[src/rtl/computer_pkg.sv]
// -----------------------------------------------------------------------------
// computer_pkg
//   Shared definitions for the 8-bit computer control path:
//   - opcode values
//   - FSM state encoding
//   - ALU_Sel, Bus1_Sel and Bus2_Sel codes
//   - CCR flag bit positions
//   - small helpers that decode which register / ALU op an opcode targets
// -----------------------------------------------------------------------------
package computer_pkg;

  // Loads and stores
  localparam logic [7:0] OP_LDA_IMM = 8'h86;
  localparam logic [7:0] OP_LDA_DIR = 8'h87;
  localparam logic [7:0] OP_LDB_IMM = 8'h88;
  localparam logic [7:0] OP_LDB_DIR = 8'h89;
  localparam logic [7:0] OP_STA_DIR = 8'h96;
  localparam logic [7:0] OP_STB_DIR = 8'h97;

  // Two-operand ALU ops (result to A)
  localparam logic [7:0] OP_ADD_AB  = 8'h42;
  localparam logic [7:0] OP_SUB_AB  = 8'h43;
  localparam logic [7:0] OP_AND_AB  = 8'h44;
  localparam logic [7:0] OP_OR_AB   = 8'h45;

  // Single-register increment / decrement
  localparam logic [7:0] OP_INCA    = 8'h46;
  localparam logic [7:0] OP_INCB    = 8'h47;
  localparam logic [7:0] OP_DECA    = 8'h48;
  localparam logic [7:0] OP_DECB    = 8'h49;

  // Branches
  localparam logic [7:0] OP_BRA     = 8'h20;
  localparam logic [7:0] OP_BMI     = 8'h21;
  localparam logic [7:0] OP_BPL     = 8'h22;
  localparam logic [7:0] OP_BEQ     = 8'h23;
  localparam logic [7:0] OP_BNE     = 8'h24;
  localparam logic [7:0] OP_BVS     = 8'h25;
  localparam logic [7:0] OP_BVC     = 8'h26;
  localparam logic [7:0] OP_BCS     = 8'h27;
  localparam logic [7:0] OP_BCC     = 8'h28;

  // ALU_Sel codes
  localparam logic [2:0] ALU_ADD = 3'd0;
  localparam logic [2:0] ALU_SUB = 3'd1;
  localparam logic [2:0] ALU_AND = 3'd2;
  localparam logic [2:0] ALU_OR  = 3'd3;
  localparam logic [2:0] ALU_INC = 3'd4;
  localparam logic [2:0] ALU_DEC = 3'd5;

  // Bus1_Sel codes
  localparam logic [1:0] BUS1_PC = 2'd0;
  localparam logic [1:0] BUS1_A  = 2'd1;
  localparam logic [1:0] BUS1_B  = 2'd2;

  // Bus2_Sel codes
  localparam logic [1:0] BUS2_ALU  = 2'd0;
  localparam logic [1:0] BUS2_BUS1 = 2'd1;
  localparam logic [1:0] BUS2_MEM  = 2'd2;

  // CCR_Result = {N,Z,V,C}
  localparam int CCR_N = 3;
  localparam int CCR_Z = 2;
  localparam int CCR_V = 1;
  localparam int CCR_C = 0;

  // FSM states. OP4/OP5 fetch the operand byte address for every
  // memory-operand instruction; the branch-taken path keeps its own
  // states because its decision is made in D3, not in OP5.
  typedef enum logic [4:0] {
    S_F0   = 5'd0,
    S_F1   = 5'd1,
    S_F2   = 5'd2,
    S_D3   = 5'd3,
    S_OP4  = 5'd4,
    S_OP5  = 5'd5,
    S_LDI6 = 5'd6,
    S_LDD6 = 5'd7,
    S_LDD7 = 5'd8,
    S_LDD8 = 5'd9,
    S_STD6 = 5'd10,
    S_STD7 = 5'd11,
    S_ALU4 = 5'd12,
    S_IND4 = 5'd13,
    S_BRT4 = 5'd14,
    S_BRT5 = 5'd15,
    S_BRT6 = 5'd16,
    S_BRN4 = 5'd17,
    S_HALT = 5'd18
  } state_t;

  // True when the opcode's register operand is B rather than A.
  function automatic logic uses_reg_b(input logic [7:0] ir);
    logic b_s;
    case (ir)
      OP_LDB_IMM, OP_LDB_DIR, OP_STB_DIR, OP_INCB, OP_DECB: b_s = 1'b1;
      default:                                              b_s = 1'b0;
    endcase
    return b_s;
  endfunction

  // ALU operation implied by an ALU-class opcode.
  function automatic logic [2:0] alu_sel_for(input logic [7:0] ir);
    logic [2:0] sel_s;
    case (ir)
      OP_ADD_AB:        sel_s = ALU_ADD;
      OP_SUB_AB:        sel_s = ALU_SUB;
      OP_AND_AB:        sel_s = ALU_AND;
      OP_OR_AB:         sel_s = ALU_OR;
      OP_INCA, OP_INCB: sel_s = ALU_INC;
      OP_DECA, OP_DECB: sel_s = ALU_DEC;
      default:          sel_s = ALU_ADD;
    endcase
    return sel_s;
  endfunction

endpackage

[src/rtl/cu_branch_eval.sv]
// -----------------------------------------------------------------------------
// cu_branch_eval
//   Combinational branch classifier.
//   Ports:
//     IR         in  8  opcode
//     CCR_Result in  4  flags {N,Z,V,C}
//     is_branch  out 1  opcode is one of the branch instructions
//     taken      out 1  branch condition holds (0 for non-branches)
// -----------------------------------------------------------------------------
module cu_branch_eval
  import computer_pkg::*;
(
  input  logic [7:0] IR,
  input  logic [3:0] CCR_Result,
  output logic       is_branch,
  output logic       taken
);

  // Decode the branch opcode and evaluate its flag condition.
  always_comb begin
    is_branch = 1'b1;
    taken     = 1'b0;
    case (IR)
      OP_BRA:  taken =  1'b1;
      OP_BMI:  taken =  CCR_Result[CCR_N];
      OP_BPL:  taken = ~CCR_Result[CCR_N];
      OP_BEQ:  taken =  CCR_Result[CCR_Z];
      OP_BNE:  taken = ~CCR_Result[CCR_Z];
      OP_BVS:  taken =  CCR_Result[CCR_V];
      OP_BVC:  taken = ~CCR_Result[CCR_V];
      OP_BCS:  taken =  CCR_Result[CCR_C];
      OP_BCC:  taken = ~CCR_Result[CCR_C];
      default: begin
        is_branch = 1'b0;
        taken     = 1'b0;
      end
    endcase
  end

endmodule

[src/rtl/control_unit.sv]
// -----------------------------------------------------------------------------
// control_unit
//   Moore FSM that sequences the 8-bit computer datapath: fetch, decode and
//   one control word per execute state until the instruction retires.
//   Optional build macro: CU_ILLEGAL_TRAP_EN
//     defined   -> unknown opcode traps into HALT until reset; adds 'halted'
//     undefined -> unknown opcode behaves as a 1-byte NOP
//   Ports:
//     clk, reset (sync, active-high)
//     IR[7:0], CCR_Result[3:0] {N,Z,V,C}
//     IR_Load, MAR_Load, PC_Load, PC_Inc, A_Load, B_Load, CCR_Load, write
//     ALU_Sel[2:0], Bus1_Sel[1:0], Bus2_Sel[1:0]
//     halted (only with CU_ILLEGAL_TRAP_EN)
// -----------------------------------------------------------------------------
module control_unit
  import computer_pkg::*;
(
  input  logic       clk,
  input  logic       reset,
  input  logic [7:0] IR,
  input  logic [3:0] CCR_Result,
  output logic       IR_Load,
  output logic       MAR_Load,
  output logic       PC_Load,
  output logic       PC_Inc,
  output logic       A_Load,
  output logic       B_Load,
  output logic [2:0] ALU_Sel,
  output logic       CCR_Load,
  output logic [1:0] Bus1_Sel,
  output logic [1:0] Bus2_Sel,
  output logic       write
`ifdef CU_ILLEGAL_TRAP_EN
  ,
  output logic       halted
`endif
);

  state_t state_r;
  state_t next_state_s;
  logic   is_branch_s;
  logic   taken_s;

  cu_branch_eval u_branch_eval (
    .IR         (IR),
    .CCR_Result (CCR_Result),
    .is_branch  (is_branch_s),
    .taken      (taken_s)
  );

  // State register with synchronous reset to FETCH_0.
  always_ff @(posedge clk) begin
    if (reset) begin
      state_r <= S_F0;
    end else begin
      state_r <= next_state_s;
    end
  end

  // Next-state logic; the branch decision is taken only in D3.
  always_comb begin
    next_state_s = S_F0;
    case (state_r)
      S_F0: next_state_s = S_F1;
      S_F1: next_state_s = S_F2;
      S_F2: next_state_s = S_D3;
      S_D3: begin
        if (is_branch_s) begin
          next_state_s = taken_s ? S_BRT4 : S_BRN4;
        end else begin
          case (IR)
            OP_LDA_IMM, OP_LDB_IMM, OP_LDA_DIR, OP_LDB_DIR,
            OP_STA_DIR, OP_STB_DIR:                   next_state_s = S_OP4;
            OP_ADD_AB, OP_SUB_AB, OP_AND_AB, OP_OR_AB: next_state_s = S_ALU4;
            OP_INCA, OP_INCB, OP_DECA, OP_DECB:        next_state_s = S_IND4;
`ifdef CU_ILLEGAL_TRAP_EN
            default:                                   next_state_s = S_HALT;
`else
            default:                                   next_state_s = S_F0;
`endif
          endcase
        end
      end
      S_OP4: next_state_s = S_OP5;
      // Operand address is in hand; the opcode chooses the remaining path.
      S_OP5: begin
        case (IR)
          OP_LDA_IMM, OP_LDB_IMM: next_state_s = S_LDI6;
          OP_LDA_DIR, OP_LDB_DIR: next_state_s = S_LDD6;
          OP_STA_DIR, OP_STB_DIR: next_state_s = S_STD6;
          default:                next_state_s = S_F0;
        endcase
      end
      S_LDD6: next_state_s = S_LDD7;
      S_LDD7: next_state_s = S_LDD8;
      S_STD6: next_state_s = S_STD7;
      S_BRT4: next_state_s = S_BRT5;
      S_BRT5: next_state_s = S_BRT6;
`ifdef CU_ILLEGAL_TRAP_EN
      S_HALT: next_state_s = S_HALT;
`else
      S_HALT: next_state_s = S_F0;
`endif
      // LDI6, LDD8, STD7, ALU4, IND4, BRT6, BRN4 retire; illegal codes recover.
      default: next_state_s = S_F0;
    endcase
  end

  // Output decode: control word per state (IR only refines selects/targets).
  always_comb begin
    IR_Load  = 1'b0;
    MAR_Load = 1'b0;
    PC_Load  = 1'b0;
    PC_Inc   = 1'b0;
    A_Load   = 1'b0;
    B_Load   = 1'b0;
    ALU_Sel  = ALU_ADD;
    CCR_Load = 1'b0;
    Bus1_Sel = BUS1_PC;
    Bus2_Sel = BUS2_ALU;
    write    = 1'b0;
    case (state_r)
      S_F0, S_OP4, S_BRT4: begin
        MAR_Load = 1'b1;
        Bus1_Sel = BUS1_PC;
        Bus2_Sel = BUS2_BUS1;
      end
      S_F1, S_OP5, S_BRN4: begin
        PC_Inc = 1'b1;
      end
      S_F2: begin
        IR_Load  = 1'b1;
        Bus2_Sel = BUS2_MEM;
      end
      S_LDD6, S_STD6: begin
        MAR_Load = 1'b1;
        Bus2_Sel = BUS2_MEM;
      end
      S_LDI6, S_LDD8: begin
        Bus2_Sel = BUS2_MEM;
        A_Load   = ~uses_reg_b(IR);
        B_Load   =  uses_reg_b(IR);
      end
      S_STD7: begin
        Bus1_Sel = uses_reg_b(IR) ? BUS1_B : BUS1_A;
        write    = 1'b1;
      end
      S_ALU4: begin
        ALU_Sel  = alu_sel_for(IR);
        Bus1_Sel = BUS1_B;
        Bus2_Sel = BUS2_ALU;
        A_Load   = 1'b1;
        CCR_Load = 1'b1;
      end
      S_IND4: begin
        ALU_Sel  = alu_sel_for(IR);
        Bus1_Sel = uses_reg_b(IR) ? BUS1_B : BUS1_A;
        Bus2_Sel = BUS2_ALU;
        A_Load   = ~uses_reg_b(IR);
        B_Load   =  uses_reg_b(IR);
        CCR_Load = 1'b1;
      end
      S_BRT6: begin
        PC_Load  = 1'b1;
        Bus2_Sel = BUS2_MEM;
      end
      // D3, LDD7, BRT5, HALT and illegal encodings drive nothing.
      default: begin
        IR_Load = 1'b0;
      end
    endcase
  end

`ifdef CU_ILLEGAL_TRAP_EN
  assign halted = (state_r == S_HALT);
`endif

endmodule

[config.mk]
export PLATFORM = ihp-sg13g2
export DESIGN_NAME = control_unit
export DESIGN_NICKNAME = d
export VERILOG_FILES = /design/src/rtl/computer_pkg.sv /design/src/rtl/cu_branch_eval.sv /design/src/rtl/control_unit.sv
export SDC_FILE = /design/constraint.sdc
export NUM_CORES = 1
export LEC_CHECK = 0
export ABC_CLOCK_PERIOD_IN_PS = 2400
export BUFFER_PORTS_ARGS = -buffer_cell sg13g2_buf_2
export CAP_MARGIN = 15
export CORE_AREA = 17 17 80 83
export CTS_BUF_LIST = sg13g2_buf_8
export CTS_CLUSTER_DIAMETER = 30
export CTS_CLUSTER_SIZE = 4
export DETAILED_ROUTE_END_ITERATION = 16
export DIE_AREA = 0 0 97 100
export GPL_TIMING_DRIVEN = 0
export HOLD_SLACK_MARGIN = 0.15
export PLACE_DENSITY = 0.66
export SYNTH_ARGS = -nofsm -noshare
export SYNTH_HDL_FRONTEND = slang
export SYNTH_SLANG_ARGS = --single-unit
[constraint.sdc]
create_clock -name clk -period 2.4 [get_ports clk]
set_clock_uncertainty 0.05 [all_clocks]
set_input_delay 0.36 -clock clk [delete_from_list [all_inputs] [get_ports clk]]
set_output_delay 0.36 -clock clk [all_outputs]
set_load 0.005 [all_outputs]
==> parameters.txt, run 1 <==
Parameter                              Value

GRT
  Largest net degree at the start of global routing    9
  GR Util All Layers    just over 6%
  Vias in the first global route    about 1200
  Number of antenna violations at the first check in global routing    0
  Wire length of the first global-routing pass    6930 um
  Global-route congestion overflow total    0

Layout
  Largest register FFs    5
  Count of nets after finishing    approximately 210
  Antenna diode count    0
  Highest-count cells in the layout ignoring fill and taps    sg13g2_buf_2, sg13g2_nor2_1, sg13g2_a21oi_1, sg13g2_nand2_1, sg13g2_inv_1
  Layout overhead on the synthesized area    24.8%
  Registers with the most flip-flops    state_r: 5 flops
  Layout fillers    ~250
  Share of layout cells above drive strength 1    between 20% and 30%
  Most flops, register    state_r
  Leading cell type in the layout, fill and taps excluded    sg13g2_buf_2
  Finished Core Util    55.7%

Die
  Cell row count    16
  Die ar.    between 9000 and 10000 um^2
  Starting density of the core    roughly 45%
  Horizontal extent of the die    about 97 um
  N_taps    0
  Die height    around 100 um
  Boundary Pins    29
  Floorplan Core Area    approximately 3800 um^2

STA
  Total negative setup slack    0 ns
  Number of slew-limit violations in the final report    0
  Setup-failing EPs final    0
  Peak Freq    around 520 MHz
  Final Hold Viols    0
  Final WS setup    0.480 ns
  Unrepaired setup endpoints after global routing    no
  Slew Limit Headroom    87.2%
  Time the worst path needs with I/O delays and setup    1.92 ns
  Fraction of the cycle the final worst path needs    80.0%
  Least-Margin Pin Slew    ~0.32 ns
  Max-fanout violation count    0

Clocking
  Clock-pin slew reported for the worst setup and hold paths after clock tree synthesis    approximately 0.020 ns
  Count of hold-fix buffers inserted at cts    0
  Cell chosen for the clock root    sg13g2_buf_8
  Number of sinks handled by clock tree synthesis    5
  Clock latency of the later-clocked register in the worst-skew pair    0.12 ns
  Number of setup buffers added after CTS    0
  Cells resized by post-CTS repair    0
  Clock tree from TritonCTS    done
  CTS Buf Count    3
  Maximum level of the CTS H-tree    1
  Buffers from clock root to sink, at most    2

Pwr
  Final Power    0.000320 W
  Ratio of total power to cell area    between 150 and 200 nW/um^2
  Maximum resistive drop on vdd    2.48 mV
  Reported leakage power    111 nW

Placed design
  Detailed Place HPWL    3450 um
  Last weighted congestion value of the routability-driven placer    0.492
  Place WS    0.489 ns
  Port bufs    28

Drt
  Average via count per standard cell    6.06
  1st-pass router iterations    4
  Initial detailed-routing violation count    73
  Post-route DRC violation count    0
  DRT Wirelength    roughly 4000 um
  Antenna Violating Nets Remaining    0
  DR vias    between 1000 and 1500
  Drt wl/cell    20.4 um

Yosys
  Synthesis-stage register bit count    5
  Post-synthesis sequential area ratio    between 10 and 15%
  Post-synthesis instance area    approximately 1700 um^2
  Number of different library cells in the post-synthesis netlist    28
  Instance count of the mapped netlist    around 150
  Post-synth top flop    sg13g2_dfrbpq_1
  Synthesis Warnings    1
  Mean Syn Cell Area    roughly 11 um^2

Worst hold path
  Classification of the worst-slack hold path    reg -> reg

Outcome
  Run status    finished clean

Setup path
  Critical Path End Type    primary output
  Arrival time worst endpoint    1.51 ns
  Critical Setup Path Class    in -> out
  Critical path startpoint category    input pin
  Largest fanout on the critical path    8
  Data required time at the worst endpoint    roughly 2.0 ns

Flow run
  Max-cap violations    0
-- power breakdown --
group	switching, W	internal [W]	total, W
logic	0.0000443	0.0000367	0.0000811
registers	0.00000233	0.000117	0.000119
clock network	0.0000273	0.0000927	0.000120
-- logic make-up (layout without fill, tap and decap cells) --
group / after synthesis / in the layout / share of synthesized area [%]
AO/OA/AOI/OAI: 34 / 34 / 19.8
XOR/XNOR: 2 / 2 / 1.72
buffers and inverters: 20 / 60 / 14.4
flip-flops: 5 / 5 / 14.5
other: 1 / 5 / 0.431
AND/OR/NAND/NOR: 92 / 92 / 49.0
-- per-layer routing --
metal / wire (um) / track usage, % / share of wire, %
Metal2: 2180 / 16.9 / 54
Metal3: 1680 / 9.04 / 42
Metal4: 186 / 0.160 / 4.6
Metal5: 0 / 0 / 0
-- path summary, 6_finish.rpt --
| check | startpoint | endpoint | slack (ns) | depth (start not counted) |
|---|---|---|---|---|
| setup / recovery | IR[1] | Bus1_Sel[1] | 0.48 | 9 |
| hold / removal | state_r[0]$_SDFF_PP0_ | state_r[4]$_SDFF_PP0_ | 0.37 | 3 |
| setup reg to reg | state_r[2]$_SDFF_PP0_ | state_r[1]$_SDFF_PP0_ | 1.10 | 8 |
| hold reg to reg | state_r[0]$_SDFF_PP0_ | state_r[4]$_SDFF_PP0_ | 0.37 | 3 |
-- cell usage after synthesis, types with 2 or more instances --
| cell | instances | area (um^2) |
|---|---|---|
| sg13g2_nor2_2 | 2 | 21.8 |
| sg13g2_nand2b_2 | 2 | 29.0 |
| sg13g2_nor2b_1 | 5 | 45.4 |
| sg13g2_nand2_1 | 14 | 102 |
| sg13g2_buf_8 | 5 | 118 |
| sg13g2_o21ai_1 | 10 | 90.7 |
| sg13g2_a22oi_1 | 3 | 32.5 |
| sg13g2_buf_1 | 2 | 14.5 |
| sg13g2_nand3b_1 | 2 | 25.4 |
| sg13g2_or2_1 | 2 | 18.1 |
| sg13g2_nand4_1 | 9 | 98.0 |
| sg13g2_nor2_1 | 27 | 196 |
| sg13g2_a221oi_1 | 3 | 43.5 |
| sg13g2_inv_1 | 12 | 65.3 |
| sg13g2_nor3_1 | 11 | 99.8 |
| sg13g2_nand3_1 | 4 | 36.3 |
| sg13g2_a21oi_1 | 17 | 154 |
| sg13g2_nand2b_1 | 7 | 63.5 |
| sg13g2_dfrbpq_1 | 5 | 245 |
| sg13g2_nor4_1 | 4 | 43.5 |
-- metrics by stage --
step	instance area [um^2]	hold slack [ns]	std cells
finish	2100	0.368	198
global route	2100	0.411	198
CTS	2100	0.366	198
detailed placement	2020	0.361	194
global placement	1970	0.430	186
floorplan	1710	0.368	158
-- layout make-up --
class	instances	area [um^2]	share of cell area, %
multi-input cells	128	1190	56.6
repair buffers	36	312	14.9
flip-flops and latches	5	245	11.7
plain buffers	8	178	8.46
clock buffers	3	70.8	3.37
inverters	12	65.3	3.11
tie cells	5	36.3	1.73
clock inverters	1	5.44	0.259
-- critical path, cell delays in order --
cell and delay (ns):
sg13g2_buf_2 0.09, sg13g2_buf_16 0.08, sg13g2_buf_1 0.15, sg13g2_nand2b_2 0.16, sg13g2_nor2_2 0.05, sg13g2_a221oi_1 0.30
sg13g2_nand2_1 0.12, sg13g2_a21o_1 0.13, sg13g2_buf_2 0.08
(Power assumes the default switching activity.)
==> inputs of run 2 (changes only) <==
- ABC_AREA: not set -> 1
- ABC_CLOCK_PERIOD_IN_PS: 2400 -> 1900
- PLACE_DENSITY: 0.66 -> not set
- clock period: 2.4 -> 1.9 ns (I/O delays scaled with it)
==> run 2 against run 1 <==
  * Clock power is 27% higher
  * Critical endpoint unchanged
  * First-iteration DRC count is 40% lower
  * Clock-buffer cell count stayed put
  * Global-route usage is 1.0 points lower
  * Sequential share of layout area is 1.7 points higher
  * Total power is 74% higher
  * Combinational power grew to 2.7 times the previous value
  * Sequential power is 57% higher
  * Synthesized area is 13% lower
  * Cell count is 7.1% lower
  * Largest power group is now combinational cells
==> parameters.txt, run 2 <==
Parameter                              Value

Outcome
  Run status    finished clean

Clocking
  Clock-pin slew reported for the worst setup and hold paths after clock tree synthesis    0.02 ns
  Cells resized by post-CTS repair    0
  Number of sinks handled by clock tree synthesis    5
  CTS Buf Count    3
  Number of setup buffers added after CTS    0
  Buffers from clock root to sink, at most    2
  Clock latency of the later-clocked register in the worst-skew pair    roughly 0.12 ns
  Cell chosen for the clock root    sg13g2_buf_8
  Clock tree from TritonCTS    done
  Count of hold-fix buffers inserted at cts    0
  Maximum level of the CTS H-tree    1

Yosys
  XOR/XNOR Fraction of Synth Area    0%
  Instance count of the mapped netlist    between 100 and 150
  Dominant combinational cell family by area after synthesis    simple AND/OR/NAND/NOR gates
  Post-synth top flop    sg13g2_dfrbpq_1
  Cells taking the most area after synthesis    sg13g2_dfrbpq_1, sg13g2_nand2_1, sg13g2_nor2_1, sg13g2_nand3_1, sg13g2_inv_1
  Mean Syn Cell Area    9.94 um^2
  Multiplexer share of the synthesized area    0%
  Number of different library cells in the post-synthesis netlist    25
  Leading cell type by number of instances after synthesis    sg13g2_nand2_1
  Simple-Gate Fraction of Synth Area    slightly above 60%
  Synth cell count leaders    sg13g2_nand2_1, sg13g2_inv_1, sg13g2_nor2_1
  Post-synthesis sequential area ratio    16.8%
  Library cell with the largest summed area after synthesis    sg13g2_dfrbpq_1
  Synthesis-stage register bit count    5
  Post-synth top area share    16.8%
  Area fraction in compound gates after synthesis    about 9.1%
  Post-synthesis instance area    between 1000 and 1500 um^2
  Synthesis Warnings    1

Pwr
  Final Power    0.000557 W
  Maximum resistive drop on vdd    roughly 2.6 mV
  Ratio of total power to cell area    about 310 nW/um^2
  Reported leakage power    between 100 and 150 nW

GRT
  GR Util All Layers    between 5 and 6%
  Largest net degree at the start of global routing    9
  Vias in the first global route    roughly 1000
  Global-route congestion overflow total    0
  Wire length of the first global-routing pass    5720 um
  Number of antenna violations at the first check in global routing    0

STA
  Total negative setup slack    0 ns
  Final WS setup    roughly 0.38 ns
  Unrepaired setup endpoints after global routing    no
  Peak Freq    roughly 660 MHz
  Worst hold slack after final layout    around 0.31 ns
  Setup-failing EPs final    0
  Time the worst path needs with I/O delays and setup    approximately 1.5 ns
  Fraction of the cycle the final worst path needs    about four fifths
  Number of slew-limit violations in the final report    0
  Least-Margin Pin Slew    approximately 0.21 ns
  Slew Limit Headroom    around nine tenths
  Final Hold Viols    0
  Max-fanout violation count    0

Flow run
  Max-cap violations    0

Placed design
  Total cell area at the placement stage    between 1500 and 2000 um^2
  Last weighted congestion value of the routability-driven placer    ~0.47
  Port bufs    28
  Detailed Place HPWL    2950 um
  Place WS    about 0.38 ns

Die
  Starting density of the core    38.7%
  N_taps    0
  Die ar.    ~9700 um^2
  Boundary Pins    29
  Die height    100 um
  Horizontal extent of the die    97 um
  Cell row count    16
  Floorplan Core Area    about 3800 um^2

Drt
  Drt wl/cell    approximately 18 um
  Total length of routed Metal3 wires    roughly 1500 um
  Highest routing layer actually used    Metal4
  Post-route DRC violation count    0
  Routed length on Metal2    around 1900 um
  Antenna Violating Nets Remaining    0
  Initial detailed-routing violation count    44
  DRT Wirelength    3370 um
  WL Metal4    about 37 um
  Average via count per standard cell    roughly 5.4
  1st-pass router iterations    4
  DR vias    around 1000

Worst hold path
  Worst Min Path Start    reset
  Number of cells traversed by the worst hold path    4
  Classification of the worst-slack hold path    in -> reg
  Endpoint with the worst hold slack    state_r[1]$_SDFF_PP0_

Setup path
  Critical path cell sequence    buf_2 > inv_1 > nor2_2 > nand4_1 > nand2_1 > nand3_1 > nand2_1 > inv_1 > o21ai_1 > buf_2
  Largest fanout on the critical path    8
  Reg2reg path depth    7
  Data required time at the worst endpoint    1.56 ns
  Critical Path End Type    primary output
  Startpoint of the lowest-slack register-to-register path    state_r[0]$_SDFF_PP0_
  Reg-to-reg slack, setup    0.67 ns
  Arrival time worst endpoint    about 1.2 ns
  Crit path max-delay cell type    sg13g2_nand4_1
  Critical Setup Path Class    in -> out
  Worst r2r dst    state_r[2]$_SDFF_PP0_
  Critical path startpoint category    input pin
  CP max stage delay    approximately 0.21 ns

Layout
  Share of layout cells above drive strength 1    between 20% and 30%
  Antenna diode count    0
  Most flops, register    state_r
  Largest register FFs    5
  Layout overhead on the synthesized area    25.1%
  Count of nets after finishing    a little under 200
  Highest-count cells in the layout ignoring fill and taps    sg13g2_buf_2, sg13g2_nand2_1, sg13g2_inv_1, sg13g2_nor2_1, sg13g2_nand3_1
  Leading cell type in the layout, fill and taps excluded    sg13g2_buf_2
  Registers with the most flip-flops    state_r: 5 flops
  Post-route cell area    1830 um^2
-- run 2: changes by cell type after synthesis, sizes merged, moves of 4 or more --
cell | before | now
nand2 | 14 | 31
inv | 12 | 26
a21oi | 17 | 7
nand3 | 4 | 14
buf | 8 | 0
nor2 | 29 | 21
nand4 | 9 | 3
nand2b | 9 | 5
o21ai | 10 | 6
-- run 2: kinds of logic (layout without fill, tap and decap cells) --
logic type	Yosys count	in the layout
other cells	1	5
flops	5	5
buf+inv	26	59
compound gates	14	14
simple gates	101	101
-- run 2: through the flow --
step | std cells | utilization [%]
after floorplan | 151 | -
after global placement | 179 | 46.2
after detailed placement | 180 | 46.4
after CTS | 184 | 48.4
after global routing | 184 | 48.4
final | 184 | 48.4
-- run 2: power breakdown --
| group | internal [W] | switching [W] |
|---|---|---|
| clock network | 0.000117 | 0.0000348 |
| logic | 0.0000997 | 0.000119 |
| registers | 0.000167 | 0.0000200 |
| total | 0.000384 | 0.000174 |
-- run 2: final cells by class --
type / instances / area [um^2]
Inverter: 26 / 167
Sequential cell: 5 / 245
Clock buffer: 3 / 70.8
Multi-Input combinational cell: 115 / 1040
Timing Repair Buffer: 29 / 261
Fill cell: 247 / 1950
Tie cell: 5 / 36.3
Clock inverter: 1 / 5.44
-- run 2: worst max-delay path: cells and delay by family --
family	cells	cell delay (ns)
compound gates	1	0.08
simple gates	5	0.58
buf+inv	4	0.24
-- run 2: metal layers --
| layer | GRT usage (%) | vias to the layer above |
|---|---|---|
| Metal5 | 0 | - |
| Metal2 | 14.0 | 439 |
| Metal4 | 0 | 0 |
| Metal3 | 7.82 | 12 |
| Metal1 | - | 546 |
-- run 2: worst max-delay path by stage --
stage,start,endpoint,cells after the start
2_1_floorplan,IR[2],Bus1_Sel[1],8
3_3_place_gp,IR[2],Bus1_Sel[1],10
3_5_place_dp,IR[2],Bus1_Sel[1],10
4_1_cts,IR[2],Bus1_Sel[1],10
5_1_grt,IR[2],Bus1_Sel[1],10
6_report,IR[2],Bus1_Sel[1],10
==> inputs of run 3 (changes only) <==
- ABC_CLOCK_PERIOD_IN_PS: 1900 -> 1250
- clock period: 1.9 -> 1.25 ns (I/O delays scaled with it)
==> run 3 against run 2 <==
  * Utilization increased by 6.9 points
  * Critical path type is now reg -> out
  * Hold slack worse by 0.095 ns
  * Total power is 71% higher
  * Clock-buffer cell count unchanged
  * Non-clock buffer count up 20
  * Sequential power increased by 56%
  * Via count up 12%
==> parameters.txt, run 3 (synthesized netlist as in run 2, its figures left out) <==
Parameter                              Value

Outcome
  Run status    finished clean

Die
  Die ar.    9700 um^2
  Die height    approximately 100 um
  Horizontal extent of the die    about 97 um
  Boundary Pins    29
  N_taps    0
  Cell row count    16
  Floorplan Core Area    around 3800 um^2
  Starting density of the core    a little under 40%

Pwr
  Reported leakage power    about 110 nW
  Maximum resistive drop on vdd    roughly 4.3 mV
  Ratio of total power to cell area    around 460 nW/um^2

Clocking
  Number of sinks handled by clock tree synthesis    5
  Clock tree from TritonCTS    done
  Count of hold-fix buffers inserted at cts    0
  Maximum level of the CTS H-tree    1
  Buffers from clock root to sink, at most    2
  Clock latency of the later-clocked register in the worst-skew pair    ~0.12 ns
  Clock-pin slew reported for the worst setup and hold paths after clock tree synthesis    about 0.020 ns
  Cell chosen for the clock root    sg13g2_buf_8
  CTS Buf Count    3

Layout
  Largest register FFs    5
  Antenna diode count    0
  Multi-input gate area in the final layout    1110 um^2
  Share of layout cells above drive strength 1    ~40%
  Layout fillers    around 240
  Layout overhead on the synthesized area    43.0%
  Highest-count cells in the layout ignoring fill and taps    sg13g2_buf_2, sg13g2_nand2_1, sg13g2_buf_1, sg13g2_nor2_1, sg13g2_inv_1
  Most flops, register    state_r
  Registers with the most flip-flops    state_r: 5 flops
  Area of all sequential standard cells    254 um^2
  Count of nets after finishing    ~220
  Finished Core Util    55.3%
  Leading cell type in the layout, fill and taps excluded    sg13g2_buf_2

Setup path
  Arrival time worst endpoint    0.97 ns
  Data required time at the worst endpoint    a little over 1 ns
  Critical Path End Type    primary output
  Largest fanout on the critical path    5
  Critical Setup Path Class    reg -> out
  Critical path startpoint category    flop

STA
  Final Hold Viols    0
  Max-fanout violation count    0
  Setup-failing EPs final    0
  Least-Margin Pin Slew    approximately 0.2 ns
  Final WS setup    roughly 0.046 ns
  Slew Limit Headroom    91.8%
  Time the worst path needs with I/O delays and setup    approximately 1.2 ns
  Number of slew-limit violations in the final report    0
  Unrepaired setup endpoints after global routing    yes
  Fraction of the cycle the final worst path needs    a little over nine tenths
  Peak Freq    ~830 MHz

GRT
  Wire length of the first global-routing pass    ~5800 um
  Vias in the first global route    slightly above 1000
  Number of antenna violations at the first check in global routing    0
  Global-route congestion overflow total    0
  Largest net degree at the start of global routing    9
  GR Util All Layers    5.29%

Flow run
  Max-cap violations    0

Placed design
  Port bufs    28
  Last weighted congestion value of the routability-driven placer    0.474
  Place WS    -0.0852 ns
  Detailed Place HPWL    slightly below 3000 um

Drt
  Drt wl/cell    18.8 um
  Post-route DRC violation count    0
  Initial detailed-routing violation count    66
  Average via count per standard cell    around 5.5
  DR vias    1118
  DRT Wirelength    3830 um
  Antenna Violating Nets Remaining    0
  1st-pass router iterations    4

Worst hold path
  Classification of the worst-slack hold path    in -> reg
## run 3: per-layer routing
layer / routed length, um / GRT usage, % / part of all wire (%)
Metal5: 0 / 0 / 0
Metal4: 128 / 0 / 3.3
Metal3: 1540 / 7.82 / 40
Metal2: 2160 / 14.3 / 56
## run 3: path summary, 6_finish.rpt
path / slack [ns] / cells after the start / to / start
hold reg to reg: 0.41 / 4 / state_r[4]$_SDFF_PP0_ / state_r[3]$_SDFF_PP0_
setup / recovery: 0.05 / 8 / MAR_Load / state_r[4]$_SDFF_PP0_
hold / removal: 0.22 / 4 / state_r[1]$_SDFF_PP0_ / reset
setup reg to reg: 0.05 / 9 / state_r[0]$_SDFF_PP0_ / state_r[1]$_SDFF_PP0_
## run 3: final cells by class
class / instances / share of cell area (%)
Multi-Input combinational cell: 115 / 53.2
Timing Repair Buffer: 49 / 20.5
Sequential cell: 5 / 12.2
Inverter: 26 / 8.77
Clock buffer: 3 / 3.39
Tie cell: 5 / 1.74
Clock inverter: 1 / 0.261
## run 3: repair_timing
item / CTS / global route
endpoints found under the setup margin: 3 / 14
setup buffers: 2 / 18
resized for setup: 5 / 26
gates cloned: 0 / 0
pin swaps: 2 / 15
## run 3: through the flow
| stage | instance area [um^2] | hold WS [ns] | power, W | TNS, ns | cells |
|---|---|---|---|---|---|
| after floorplan | 1490 | 0.268 | 0.000491 | 0 | 151 |
| after global placement | 1740 | 0.343 | 0.000614 | -0.0633 | 179 |
| after detailed placement | 1750 | 0.347 | 0.000618 | -0.383 | 180 |
| after CTS | 1860 | 0.222 | 0.000861 | 0 | 186 |
| after global routing | 2090 | 0.240 | 0.00103 | -0.161 | 204 |
| final | 2090 | 0.219 | 0.000951 | 0 | 204 |
## run 3: worst max-delay path, cell delays in order, from the launching register on
cell	delay (ns)
sg13g2_dfrbpq_2	0.20
sg13g2_inv_4	0.04
sg13g2_nand3_1	0.13
sg13g2_buf_1	0.11
sg13g2_nor3_2	0.12
sg13g2_inv_2	0.05
sg13g2_nand2b_1	0.06
sg13g2_nand2b_1	0.08
sg13g2_buf_2	0.08
## run 3: power by group
group	switching, W	internal (W)
clock network	0.0000552	0.000178
logic	0.000221	0.000205
registers	0.0000315	0.000259
